## src/rtl/phys_reg_free_list.sv

```systemverilog
// Circular free list of unmapped physical registers: one pop to dispatch, up to two pushes per cycle.
// Optional duplicate-push screening with an in-list bitmap when FREE_LIST_CHECK_EN is defined.
module phys_reg_free_list #(
    parameter int PR_W   = 6,
    parameter int NUM_PR = 64,
    parameter int NUM_AR = 32,
    parameter int DEPTH  = NUM_PR - NUM_AR
) (
    input  logic                         clk,
    input  logic                         rst,
    input  logic                         alloc,
    output logic                         alloc_ok,
    output logic [PR_W-1:0]              PR_new_DP,
    output logic                         empty,
    input  logic                         retire_reg,
    input  logic [PR_W-1:0]              PR_old_RT,
    input  logic                         recover,
    input  logic [PR_W-1:0]              PR_new_flush,
    output logic [$clog2(DEPTH+1)-1:0]   free_cnt,
    output logic                         ovf_err,
    output logic                         dup_err
);

    localparam int PTR_W = $clog2(DEPTH);
    localparam int CNT_W = $clog2(DEPTH+1);

    logic [PR_W-1:0]  mem [DEPTH];
    logic [PTR_W-1:0] head;
    logic [PTR_W-1:0] tail;
    logic [PTR_W-1:0] tail_c;
    logic             r_ok;
    logic             c_ok;
    logic             r_acc;
    logic             c_acc;
    logic             ovf;
    logic [1:0]       push_n;
    logic [CNT_W:0]   room;

    assign empty     = (free_cnt == '0);
    assign alloc_ok  = alloc & ~empty;
    assign PR_new_DP = mem[head];

`ifdef FREE_LIST_CHECK_EN
    logic [NUM_PR-1:0] in_list;
    logic              r_dup;
    logic              c_dup;

    // Retire is first in push order, so a recover matching it is the one treated as the duplicate.
    assign r_dup = retire_reg & in_list[PR_old_RT];
    assign c_dup = recover & (in_list[PR_new_flush] | (retire_reg & (PR_new_flush == PR_old_RT)));
    assign r_ok  = retire_reg & ~r_dup;
    assign c_ok  = recover & ~c_dup;

    always_ff @(posedge clk) begin
        if (!rst) begin
            in_list <= {{(NUM_PR-NUM_AR){1'b1}}, {NUM_AR{1'b0}}};
            dup_err <= 1'b0;
        end else begin
            if (alloc_ok) in_list[PR_new_DP] <= 1'b0;
            if (r_acc)    in_list[PR_old_RT] <= 1'b1;
            if (c_acc)    in_list[PR_new_flush] <= 1'b1;
            if (r_dup | c_dup) dup_err <= 1'b1;
        end
    end
`else
    assign r_ok    = retire_reg;
    assign c_ok    = recover;
    assign dup_err = 1'b0;
`endif

    // Free slots this cycle, counting the slot released by a same-cycle pop; recover loses first.
    assign room   = (CNT_W+1)'(DEPTH) - {1'b0, free_cnt} + {{CNT_W{1'b0}}, alloc_ok};
    assign r_acc  = r_ok & (room != '0);
    assign c_acc  = c_ok & (room > {{CNT_W{1'b0}}, r_acc});
    assign ovf    = (r_ok & ~r_acc) | (c_ok & ~c_acc);
    assign push_n = {1'b0, r_acc} + {1'b0, c_acc};
    assign tail_c = r_acc ? tail + 1'b1 : tail;

    always_ff @(posedge clk) begin
        if (!rst) begin
            for (int i = 0; i < DEPTH; i++) begin
                mem[i] <= PR_W'(NUM_AR + i);
            end
            head     <= '0;
            tail     <= '0;
            free_cnt <= CNT_W'(DEPTH);
            ovf_err  <= 1'b0;
        end else begin
            if (r_acc) mem[tail]   <= PR_old_RT;
            if (c_acc) mem[tail_c] <= PR_new_flush;
            if (alloc_ok) head <= head + 1'b1;
            tail     <= tail + PTR_W'(push_n);
            free_cnt <= free_cnt + CNT_W'(push_n) - CNT_W'(alloc_ok);
            if (ovf) ovf_err <= 1'b1;
        end
    end

endmodule
```

## config.mk

```make
export PLATFORM = asap7
export DESIGN_NAME = phys_reg_free_list
export DESIGN_NICKNAME = d
export VERILOG_FILES = /design/src/rtl/phys_reg_free_list.sv
export SDC_FILE = /design/constraint.sdc
export NUM_CORES = 1
export LEC_CHECK = 0
export BUFFER_PORTS_ARGS = -buffer_cell BUFx2_ASAP7_75t_R
export CAP_MARGIN = 40
export CORE_AREA = 1 1 30.8 16.2
export CORNER = TC
export DETAILED_ROUTE_END_ITERATION = 10
export DIE_AREA = 0 0 31.8 17.2
export GPL_TIMING_DRIVEN = 0
export MAX_ROUTING_LAYER = M5
export PLACE_DENSITY = 0.66
export SLEW_MARGIN = 15
export SYNTH_ARGS = -nofsm -noshare
export SYNTH_HDL_FRONTEND = slang
export SYNTH_SLANG_ARGS = --single-unit
```

## constraint.sdc

```tcl
# times in ps, capacitances in fF
create_clock -name clk -period 545 [get_ports clk]
set_clock_uncertainty 15 [all_clocks]
set_input_delay 54.5 -clock clk [delete_from_list [all_inputs] [get_ports clk]]
set_output_delay 54.5 -clock clk [all_outputs]
set_load 2 [all_outputs]
```

-- Word level (Yosys, flattened, before mapping)
Memories as Yosys holds them, arrays and structs flattened. A register that Yosys moved wholly into a read port is not among the register bits.
Cells that the tools add are included.
- add/sub/neg operators: 8
- order comparisons: 1
- multiplexer cells: 16
- bitwise logic cells: 9
- reduce and logical (&&, ||, !) cells: 4
- operators with widths (cell ; count):
    5-bit 2-to-1 mux ; 5
    6-bit 2-to-1 mux ; 2
    6-bit OR reduction ; 2
    5-bit by 1-bit adder with 5-bit output, second input constant ; 2
    1-bit 2-to-1 mux ; 9
    7-bit by 1-bit adder with 7-bit output ; 1
    7-bit by 1-bit > comparator with 1-bit output ; 1
    7-bit nonzero test ; 1
    6-bit by 6-bit subtractor with 7-bit output, first input constant ; 1
    6-bit by 2-bit adder with 6-bit output ; 1
    6-bit logical NOT ; 1
    6-bit by 1-bit subtractor with 6-bit output ; 1
    5-bit by 2-bit adder with 5-bit output ; 1
    1-bit bitwise AND ; 5
    1-bit NOT ; 3
    1-bit by 1-bit adder with 2-bit output ; 1
    1-bit bitwise OR ; 1
- register bits: 17
- RAM bits: 192
- input port bits: 17
- logic and storage cells: 43
- memories kept: 1
- memory list (name ; words ; width ; read ports ; clocked after Yosys merged registers in ; write ports ; line ; text):
    mem ; 32 ; 6 ; 1 ; 1 ; 32 ; 27 ; logic [PR_W-1:0] mem [DEPTH];

-- Longest topological paths before layout
Gate-level depths: netlist of run 1.
- word-level depth: 13
- depth in mapped cells: 14
- mapped depth without buffers: 12

-- Worst setup path after synthesis of run 1
No wires, ideal clock.
- path type: reg-to-reg
- from: register free_cnt[2]
- to: register free_cnt[4]
- setup time: 17.2 ps
- arrival time: 431.0 ps
- data required time: 512.8 ps
- setup slack: 81.8 ps
- stages on the path, launching flop included: 15
- clock period less this slack: 463.2 ps
- cells stage by stage: DFFHQNx1 -> BUFx6f -> AND3x1 -> AO211x2 -> AOI221x1 -> BUFx3 -> OR3x1 -> XNOR2x2 -> NOR2x1 -> FAx1 -> AND3x1 -> OA211x2 -> AO21x1 -> XNOR2x2 -> AND2x2
- word-level cells in the longest chain between the ends: 11
- elaborated cells between the ends (all ways): 12
- classes of those cells: add/sub: 5; order compare: 1; bitwise: 4; reduce/logical: 2
- RTL lines (what ; line ; text):
    from (decl) ; 19 ; output logic [$clog2(DEPTH+1)-1:0] free_cnt,
    from (signal assigned) ; 86 ; free_cnt <= CNT_W'(DEPTH);
    from (signal assigned) ; 93 ; free_cnt <= free_cnt + CNT_W'(push_n) - CNT_W'(alloc_ok);
    branches (longest 10 deep; another with 6-bit by 6-bit subtractor with 7-bit output) ; - ;
    6-bit by 1-bit subtractor with 6-bit output * ; 93 ;
Every way passes the cells marked *.
A chain may end at the register's enable or synchronous reset.

==> results of run 1 <==
[where the power goes]
group          internal, mW  switching [mW]
Sequential            0.510          0.0184
Combinational         0.202           0.270
Clock                 0.160           0.169
Total                 0.873           0.458
[critical path: cells and delay by family (launching register included)]
kind	cells	cell delay, ps
flip-flops	1	50
AND/OR/NAND/NOR	1	14
buffers and inverters	4	149
AO/OA/AOI/OAI	5	144
[cells by family (layout without fill, tap and decap cells)]
group           Yosys count  count (layout)
buf+inv                 335             395
other cells               1               1
compound gates          373             373
xor+xnor                 14              14
flops                   214             214
simple gates            418             418
fa+ha+maj                 2               2
[cell usage after synthesis, types with 26 or more instances]
cell,number
AND2x2,38
AND3x1,63
AO21x1,35
AO222x2,60
BUFx2,101
DFFHQNx1,214
INVx1,219
NAND2x1,125
NOR2x1,26
OA211x2,96
OA222x2,112
OR3x1,98
[routing by layer]
metal / vias to the layer above / track usage [%]
M4: 219 / 10.7
M1: 5104 / -
M2: 8353 / 37.4
M7: - / -
M5: 0 / 1.02
M6: 0 / -
M3: 2142 / 20.3
[cell type report]
type	instances	share of cell area [%]
plain buffers	114	4.69
clock buffers	18	2.25
clock inverters	2	0.0777
inverters	221	5.17
multi-input cells	807	50.8
flip-flops and latches	214	33.3
well taps	141	2.19
tie cells	1	0.0233
repair buffers	40	1.55
[path summary, 6_finish.rpt]
| kind | to | slack (ps) | depth (start not counted) |
|---|---|---|---|
| max | PR_new_DP[0] | 31 | 10 |
| min | mem[23][3] | 0.6 | 4 |
| min reg2reg | mem[30][0] | 38 | 1 |
| max reg2reg | free_cnt[4] | 38 | 13 |
[sequential cells by signal (all words and copies together) (netlist names), named ones only]
signal / flops
ovf_err: 1
mem: 192
tail: 5
free_cnt: 6
head: 5
[cells in the final DEF, fill, tap and decap left out, drive strengths merged, types with 16 or more instances in the layout]
cell	count
OR2	22
AO21	35
OA211	96
OR3	99
OA222	112
INV	223
NOR2	27
AO222	60
OA21	24
BUF	172
NAND2	126
AND3	63
OR4	16
DFFHQN	214
AND2	38
[timing repair]
item | in CTS | in global routing
endpoints found under the hold margin | 9 | 0
hold buffers | 10 | 0
setup buffers | 0 | 0
[through the flow]
| stage | std cells | hold WS, ps | instance area [sq um] | setup WS [ps] | total power [mW] |
|---|---|---|---|---|---|
| 6_report | 1558 | 0.618 | 188 | 30.9 | 1.33 |
| 5_1_grt | 1558 | 2.04 | 188 | 25.3 | 1.35 |
| 3_5_place_dp | 1528 | 37.3 | 182 | 45.7 | 1.00 |
| 3_3_place_gp | 1528 | 36.3 | 182 | 46.3 | 0.999 |
| 2_1_floorplan | 1357 | 35.1 | 176 | 81.8 | 0.902 |
| 4_1_cts | 1558 | 2.25 | 188 | 38.9 | 1.31 |
==> out/results.txt, run 1 <==
Synth warnings: 1
# clock sinks: 214
Worst path slowest cell: BUFx2
Hold Path Class: in2reg
final setup violation count: 0
CTS clk-pin slew, worst paths: 22 ps
Yosys top cell by area: DFFHQNx1
Antenna diodes: 0
register area: 62.4 sq um
crit end category: output pin
largest net degree at the start of global routing: 27
clock root buffer: BUFx8
Die X: 31.8 um
vias post-DR: 15800
Core Area: 450 sq um
largest family of logic cells by synthesized area: compound AO/OA/AOI/OAI gates
starting density of the core: 39.2%
CTS max path bufs: 3
Crit Reg-Reg Startpoint: free_cnt[1]
worst path cell trace: BUFx2 > BUFx2 > BUFx2 > NAND2x1 > OA211x2 > OA21x2 > AO21x1 > AO21x1 > OA21x2 > BUFx2
FF+latch count, synth: 214
Final Slew Violations: 0
max cap viols: 0
status: finished clean
CP Class: reg2out
RSZ-0062 raised after global routing: false
Placer Congestion: 0.825
startpoint types: register
Crit Path Max Fanout: 10
fin nets: 1430
DRT M2 WL: 2310 um
Unique masters post-synth: 43
worst vdd ir: 0.00360 V
LEAKAGE: 178 nW
max layer used: M5
# H-tree levels: 1
syn nets: 1376
WL per Instance: 4.23 um
top achievable clock speed: 1950 MHz
DP HPWL: 4910 um
Die Span Y: 17.2 um
Hold Vio Cnt, Final: 0
GRT overflow: 0
routed length on M3: 2290 um
Initial DRT Pass Iterations: 5
M4 wire length: 1830 um
PwrDens: 7100 mW/mm^2
Starting DRT DRC Count: 628
Adder-Cell Fraction of Synth Area: 0.232%
multi-input logic area: 95.2 sq um
Die ar.: 547 sq um
via/cell ratio: 10.2
Final Critical Period: 514 ps
actual slew at the worst max-slew pin: 184 ps
CTS resizes: 0
final critical-path share of the clock period: 94.3%
Layout area overhead: 6.47%
post-synthesis area per instance: 0.130 sq um
post-route ant nets: 0
Synth area leaders: DFFHQNx1, OA222x2, OA211x2, NAND2x1, AO222x2
first-pass GRT wire length: 8860 um
Compound-Gate Fraction of Synth Area: 30.7%
CTS tree: done
post-synth top area share: 35.4%
Critical Path Max Stage Delay: 53 ps
# rows: 56
GR Util All Layers: 18.1%
area share of and/or/nand/nor cells after synthesis: 21.8%
crit path DAT: 445 ps
Layout Utilization: 41.7%
sequential share of the synthesized area: 35.4%
CP Data Required Time: 476 ps
setup tns final: 0 ps
Post-Synthesis Cells: 1357
Worst slew margin: 42.6%
Post-Route WL: 6580 um
Synth Flop Type: DFFHQNx1
# DRC: 0
total CTS buffers: 12
Cell Area, Synth: 176 sq um
fill count: 2106
post-synthesis xor/xnor area fraction: 1.27%
vias in the first global route: 12500
asr flop ratio synth: 0%
HP Start: PR_new_flush[3]
CP most frequent cell: BUFx2
layout cell share with drive strength beyond 1: 40.0%
worst skew pair latency: 84 ps
Top Ports: 33
port bufs: 30
Power figures use the tool's default switching activity.
==> run 2: changes to the inputs <==
- GPL_TIMING_DRIVEN: 0 -> 1
- clock period: 545 -> 520 ps (I/O delays scaled with it)
==> out/results.txt, run 2 (synthesized netlist as in run 1, its figures left out) <==
status: finished clean
clock root buffer: BUFx8
register area: 62.4 sq um (about the same)
Hold Slack: 5.28 ps (+4.66 ps)
post-place setup slack: 32.5 ps (-13.2 ps)
Post-Place Cells: 1438 (-5.9%)
Starting DRT DRC Count: 642 (+2.2%)
DP HPWL: 3360 um (-32%)
Pint: 0.963 mW (+10%)
starting density of the core: 39.2% (unchanged)
final setup violation count: 0 (unchanged)
Layout area overhead: 3.39%
Hold Vio Cnt, Final: 0 (unchanged)
final worst slack: 16.0 ps (-14.9 ps)
R2R cell count: 12 (-1)
Die ar.: 547 sq um (unchanged)
worst vdd ir: 0.00337 V (-6.2%)
Top Ports: 33 (unchanged)
max FFs per register: 192 (unchanged)
startpoint types: register
commonest cells after routing, fill and taps aside: INVx1, DFFHQNx1, NAND2x1, OA222x2, OR3x1
CTS clk-pin slew, worst paths: 21 ps (about the same)
WL per Instance: 3.47 um (-18%)
Die Span Y: 17.2 um (unchanged)
hold worst-path end: ovf_err
Final Slew Violations: 0 (unchanged)
multi-input logic area: 95.2 sq um (unchanged)
hold path depth: 4 (unchanged)
Sequential Power Share: 40.1% (+0.4 points)
leading cell type in the layout, fill and taps excluded: INVx1
LEAKAGE: 173 nW (-2.9%)
post-route ant nets: 0 (unchanged)
setup tns final: 0 ps (unchanged)
max cap viols: 0 (unchanged)
# DRC: 0 (unchanged)
fin nets: 1334 (-6.7%)
Core Area: 450 sq um (unchanged)
Largest regs: mem: 192 flops, free_cnt: 6 flops
Post-Route WL: 5070 um (-23%)
GRT overflow: 0 (unchanged)
total CTS buffers: 12 (unchanged)
Worst slew margin: 40.0% (-2.7 points)
switch share: 31.7% (-2.7 points)
crit path DAT: 437 ps (-8 ps)
non-filler cells, final: 1462 (-6.2%)
R2R Path End: free_cnt[4]
final critical-path share of the clock period: 96.9%
Hold Path Class: in2reg
CTS tree: done
CP Class: reg2out
via/cell ratio: 9.70 (-4.5%)
# H-tree levels: 1 (unchanged)
# clock sinks: 214 (unchanged)
Antenna diodes: 0 (unchanged)
PwrDens: 7740 mW/mm^2 (+9.1%)
Crit Path Max Fanout: 64 (+54)
RSZ-0062 raised after global routing: false
worst skew pair latency: 84 ps (about the same)
clock share of power: 29.5% (+4.7 points)
NetSw: 0.446 mW (-2.5%)
Top reg by flops: mem
CTS max path bufs: 3 (unchanged)
largest net degree at the start of global routing: 65 (+140%)
port bufs: 31 (+3.3%)
layout cell share with drive strength beyond 1: 36.0% (-4.1 points)
Final Critical Period: 504 ps
vias in the first global route: 11700 (-6.0%)
Register-to-Register Setup Slack: 28 ps (-9 ps)
Logic pwr share: 30.4% (-5.1 points)
Die X: 31.8 um (unchanged)
Crit Reg-Reg Startpoint: free_cnt[3]
actual slew at the worst max-slew pin: 192 ps (+8.50 ps)
number of hold buffers added after cts: 0 (-10)
vias post-DR: 14200 (-10%)
CP Data Required Time: 453 ps (-22 ps)
fill count: 2057 (-2.3%)
crit end category: output pin
GR Util All Layers: 13.9% (-4.1 points)
HP Start: recover
# rows: 56 (unchanged)
Initial DRT Pass Iterations: 4 (-1)
top achievable clock speed: 1980 MHz
Placer Congestion: 0.686 (-17%)
Pwr Total: 1.41 mW (+5.9%)
first-pass GRT wire length: 7250 um (-18%)
run 2: cell count changes in the layout (fill, tap and decap cells not counted), sizes merged:
cell / delta
INV: -1
BUF: -95
run 2: per-layer routing:
| metal | routed length, um | GRT usage (%) | vias up |
|---|---|---|---|
| M7 | 0 | - | - |
| M6 | 0 | - | 0 |
| M5 | 78 | 0.943 | 0 |
| M4 | 993 | 5.65 | 104 |
| M3 | 1910 | 16.3 | 1432 |
| M2 | 2080 | 30.3 | 7735 |
| M1 | - | - | 4911 |
run 2: worst max-delay path by stage:
stage,cells past startpoint,from,endpoint,slack (ps)
4_1_cts,7,register,PR_new_DP[5],3
6_report,7,register,PR_new_DP[2],16
5_1_grt,7,register,PR_new_DP[2],1
2_1_floorplan,14,free_cnt[2],free_cnt[4],57
3_3_place_gp,12,free_cnt[3],free_cnt[4],37
3_5_place_dp,12,free_cnt[3],free_cnt[4],33
run 2: through the flow:
stage | utilization [%] | cell area [sq um]
floorplan | - | 176
global placement | 39.1 | 176
detailed placement | 39.1 | 176
CTS | 40.4 | 182
global route | 40.5 | 182
finish | 40.5 | 182
run 2: power by group through the flow:
stage	Combinational [mW]	Clock [mW]	Sequential, mW
6_report	0.428	0.416	0.565
5_1_grt	0.441	0.426	0.567
4_1_cts	0.418	0.413	0.568
3_5_place_dp	0.416	0	0.586
3_3_place_gp	0.415	0	0.585
2_1_floorplan	0.375	0	0.570
run 2: critical path, stage by stage (launching register included):
cell	delay, ps
DFFHQNx3	86
BUFx10	46
OA211x2	60
OR3x1	33
AND3x1	22
OA21x2	26
AO21x1	22
BUFx2	23
run 2: final cells by class:
type	count	area share, %
tie	1	0.0240
inverter	221	5.35
tap	141	2.26
multi-input combinational	807	52.3
sequential	214	34.3
clock inverter	1	0.0400
timing repair buffer	58	2.67
clock buffer	19	3.11
run 2: repair_timing:
action	4_1_cts	5_1_grt
endpoints found under the setup margin	3	6
gates resized for setup	1	2
pin swaps	0	3
setup buffers	0	4
==> run 3: changes to the inputs <==
- CAP_MARGIN: 40 -> default
- RECOVER_POWER: default -> 100
- SETUP_SLACK_MARGIN: default -> 50.0
==> out/results.txt, run 3 (synthesized netlist as in run 1, its figures left out) <==
port bufs: 31 (unchanged)
Die Span Y: 17.2 um (unchanged)
GR Util M4: 6.11% (+0.46 points)
Die ar.: 547 sq um (unchanged)
post-route ant nets: 0 (unchanged)
actual slew at the worst max-slew pin: 202 ps (+10.4 ps)
CTS clk-pin slew, worst paths: 21 ps (about the same)
DRT M2 WL: 2110 um (+1.5%)
CTS tree: done
Final Slew Violations: 0 (unchanged)
crit end category: output pin
Critical Path Max Stage Delay: 87 ps (about the same)
Largest regs: mem: 192 flops, free_cnt: 6 flops
worst vdd ir: 0.00342 V (+1.3%)
Top Ports: 33 (unchanged)
non-filler cells, final: 1478 (+1.1%)
status: finished clean
GR Util All Layers: 14.1% (+0.13 points)
LEAKAGE: 181 nW (+4.8%)
GRT busiest layer: M2
Top reg by flops: mem
vias in the first global route: 11900 (+1.1%)
crit path DAT: 426 ps (-11 ps)
Post-Route WL: 5290 um (+4.4%)
DP HPWL: 3360 um (unchanged)
RSZ-0062 raised after global routing: true
CTS max path bufs: 3 (unchanged)
multi-input logic area: 95.1 sq um (about the same)
HP Start: recover
layout cell share with drive strength beyond 1: 36.6% (+0.69 points)
# clock sinks: 214 (unchanged)
total CTS buffers: 12 (unchanged)
fin nets: 1350 (+1.2%)
GR Layer Usage M3: 16.5% (+0.19 points)
M2 usage: 30.2% (-0.14 points)
max cap viols: 0 (unchanged)
max FFs per register: 192 (unchanged)
Starting DRT DRC Count: 635 (-1.1%)
leading cell type in the layout, fill and taps excluded: INVx1
# rows: 56 (unchanged)
Post-Place Cells: 1438 (unchanged)
# DRC: 0 (unchanged)
via/cell ratio: 9.88 (+1.8%)
worst path cell trace: BUFx12f > INVx2 > NAND2x1 > OA211x2 > OR3x1 > AND3x1 > OA21x2 > AO21x1 > BUFx2
Die X: 31.8 um (unchanged)
vias post-DR: 14600 (+2.9%)
GRT overflow: 0 (unchanged)
top achievable clock speed: 2030 MHz (+2.2%)
setup tns final: 0 ps (unchanged)
Crit Reg-Reg Startpoint: free_cnt[1]
Core Area: 450 sq um (unchanged)
startpoint types: register
register area: 62.4 sq um (about the same)
worst skew pair latency: 84 ps (about the same)
Antenna diodes: 0 (unchanged)
Final Critical Period: 493 ps (-11.0 ps)
final setup violation count: 0 (unchanged)
starting density of the core: 39.2% (unchanged)
PwrDens: 7740 mW/mm^2 (about the same)
final critical-path share of the clock period: 94.8% (-2.1 points)
M4 wire length: 1110 um (+12%)
Hold Path Class: in2reg
number of hold buffers added after cts: 0 (unchanged)
Initial DRT Pass Iterations: 6 (+2)
commonest cells after routing, fill and taps aside: INVx1, DFFHQNx1, NAND2x1, OA222x2, OR3x1
largest net degree at the start of global routing: 64 (-1.5%)
WL per Instance: 3.58 um (+3.3%)
# H-tree levels: 1 (unchanged)
Hold Vio Cnt, Final: 0 (unchanged)
fill count: 2056 (-0.049%)
Worst path slowest cell: DFFHQNx3
Placer Congestion: 0.686 (unchanged)
CP Data Required Time: 453 ps (about the same)
clock root buffer: BUFx8
Crit Path Max Fanout: 12 (-81%)
routed length on M3: 1990 um (+4.1%)
Worst slew margin: 36.7% (-3.2 points)
first-pass GRT wire length: 7310 um (+0.90%)
CP Class: reg2out
Layout area overhead: 5.33%
## run 3: changes by cell type in the layout (fill, tap and decap cells not counted), moves of 2 or more
cell,previous run,this run
BUFx2,31,39
AND3x2,0,2
BUFx12f,0,6
BUFx6f,2,7
BUFx10,4,6
BUFx16f,10,12
AND3x1,63,61
BUFx3,24,14
## run 3: report_power, final
part	internal, mW	switching (mW)	total [mW]
logic	0.212	0.246	0.458
registers	0.535	0.0285	0.564
clock network	0.235	0.180	0.415
## run 3: per-layer routing
layer | share of wire [%] | vias to the layer above
M1 | - | 4943
M2 | 40 | 7903
M3 | 38 | 1649
M4 | 21 | 105
M5 | 1.5 | 0
M6 | 0 | 0
M7 | 0 | -
## run 3: path summary, 6_finish.rpt
kind         cells past startpoint      endpoint  slack, ps
max                              9  PR_new_DP[2]         27
min                              4       ovf_err          4
max reg2reg                      7    mem[15][1]         33
min reg2reg                      1    mem[30][0]         37
## run 3: area by class of cell
| type | count | share of cell area [%] |
|---|---|---|
| flip-flops and latches | 214 | 33.7 |
| repair buffers | 74 | 4.49 |
| well taps | 141 | 2.22 |
| clock inverters | 1 | 0.0393 |
| inverters | 221 | 5.24 |
| multi-input cells | 807 | 51.3 |
| tie cells | 1 | 0.0236 |
| clock buffers | 19 | 3.05 |
## run 3: metrics by stage
stage / power, mW / area (sq um) / setup slack, ps / utilization, % / hold WS [ps]
after global placement: 1.00 / 176 / 37.1 / 39.1 / 36.2
after CTS: 1.41 / 183 / 50.6 / 40.8 / 6.06
after detailed placement: 1.00 / 176 / 32.5 / 39.1 / 37.3
after global routing: 1.46 / 186 / 20.5 / 41.2 / 7.62
after floorplan: 0.945 / 176 / 56.8 / - / 35.1
final: 1.44 / 186 / 27.0 / 41.2 / 4.32
## run 3: repair_timing
item,in CTS,in global routing
resized for setup,27,30
setup buffers,5,4
setup endpoints to repair,32,38
pin swaps,0,7
hold endpoints to repair,0,0
gates cloned,1,10
## run 3: worst max-delay path, delay by kind of cell, from the launching register on
family,cells,cell delay (ps)
buffers and inverters,3,93
AND/OR/NAND/NOR,3,70
flip-flops,1,87
AO/OA/AOI/OAI,3,86
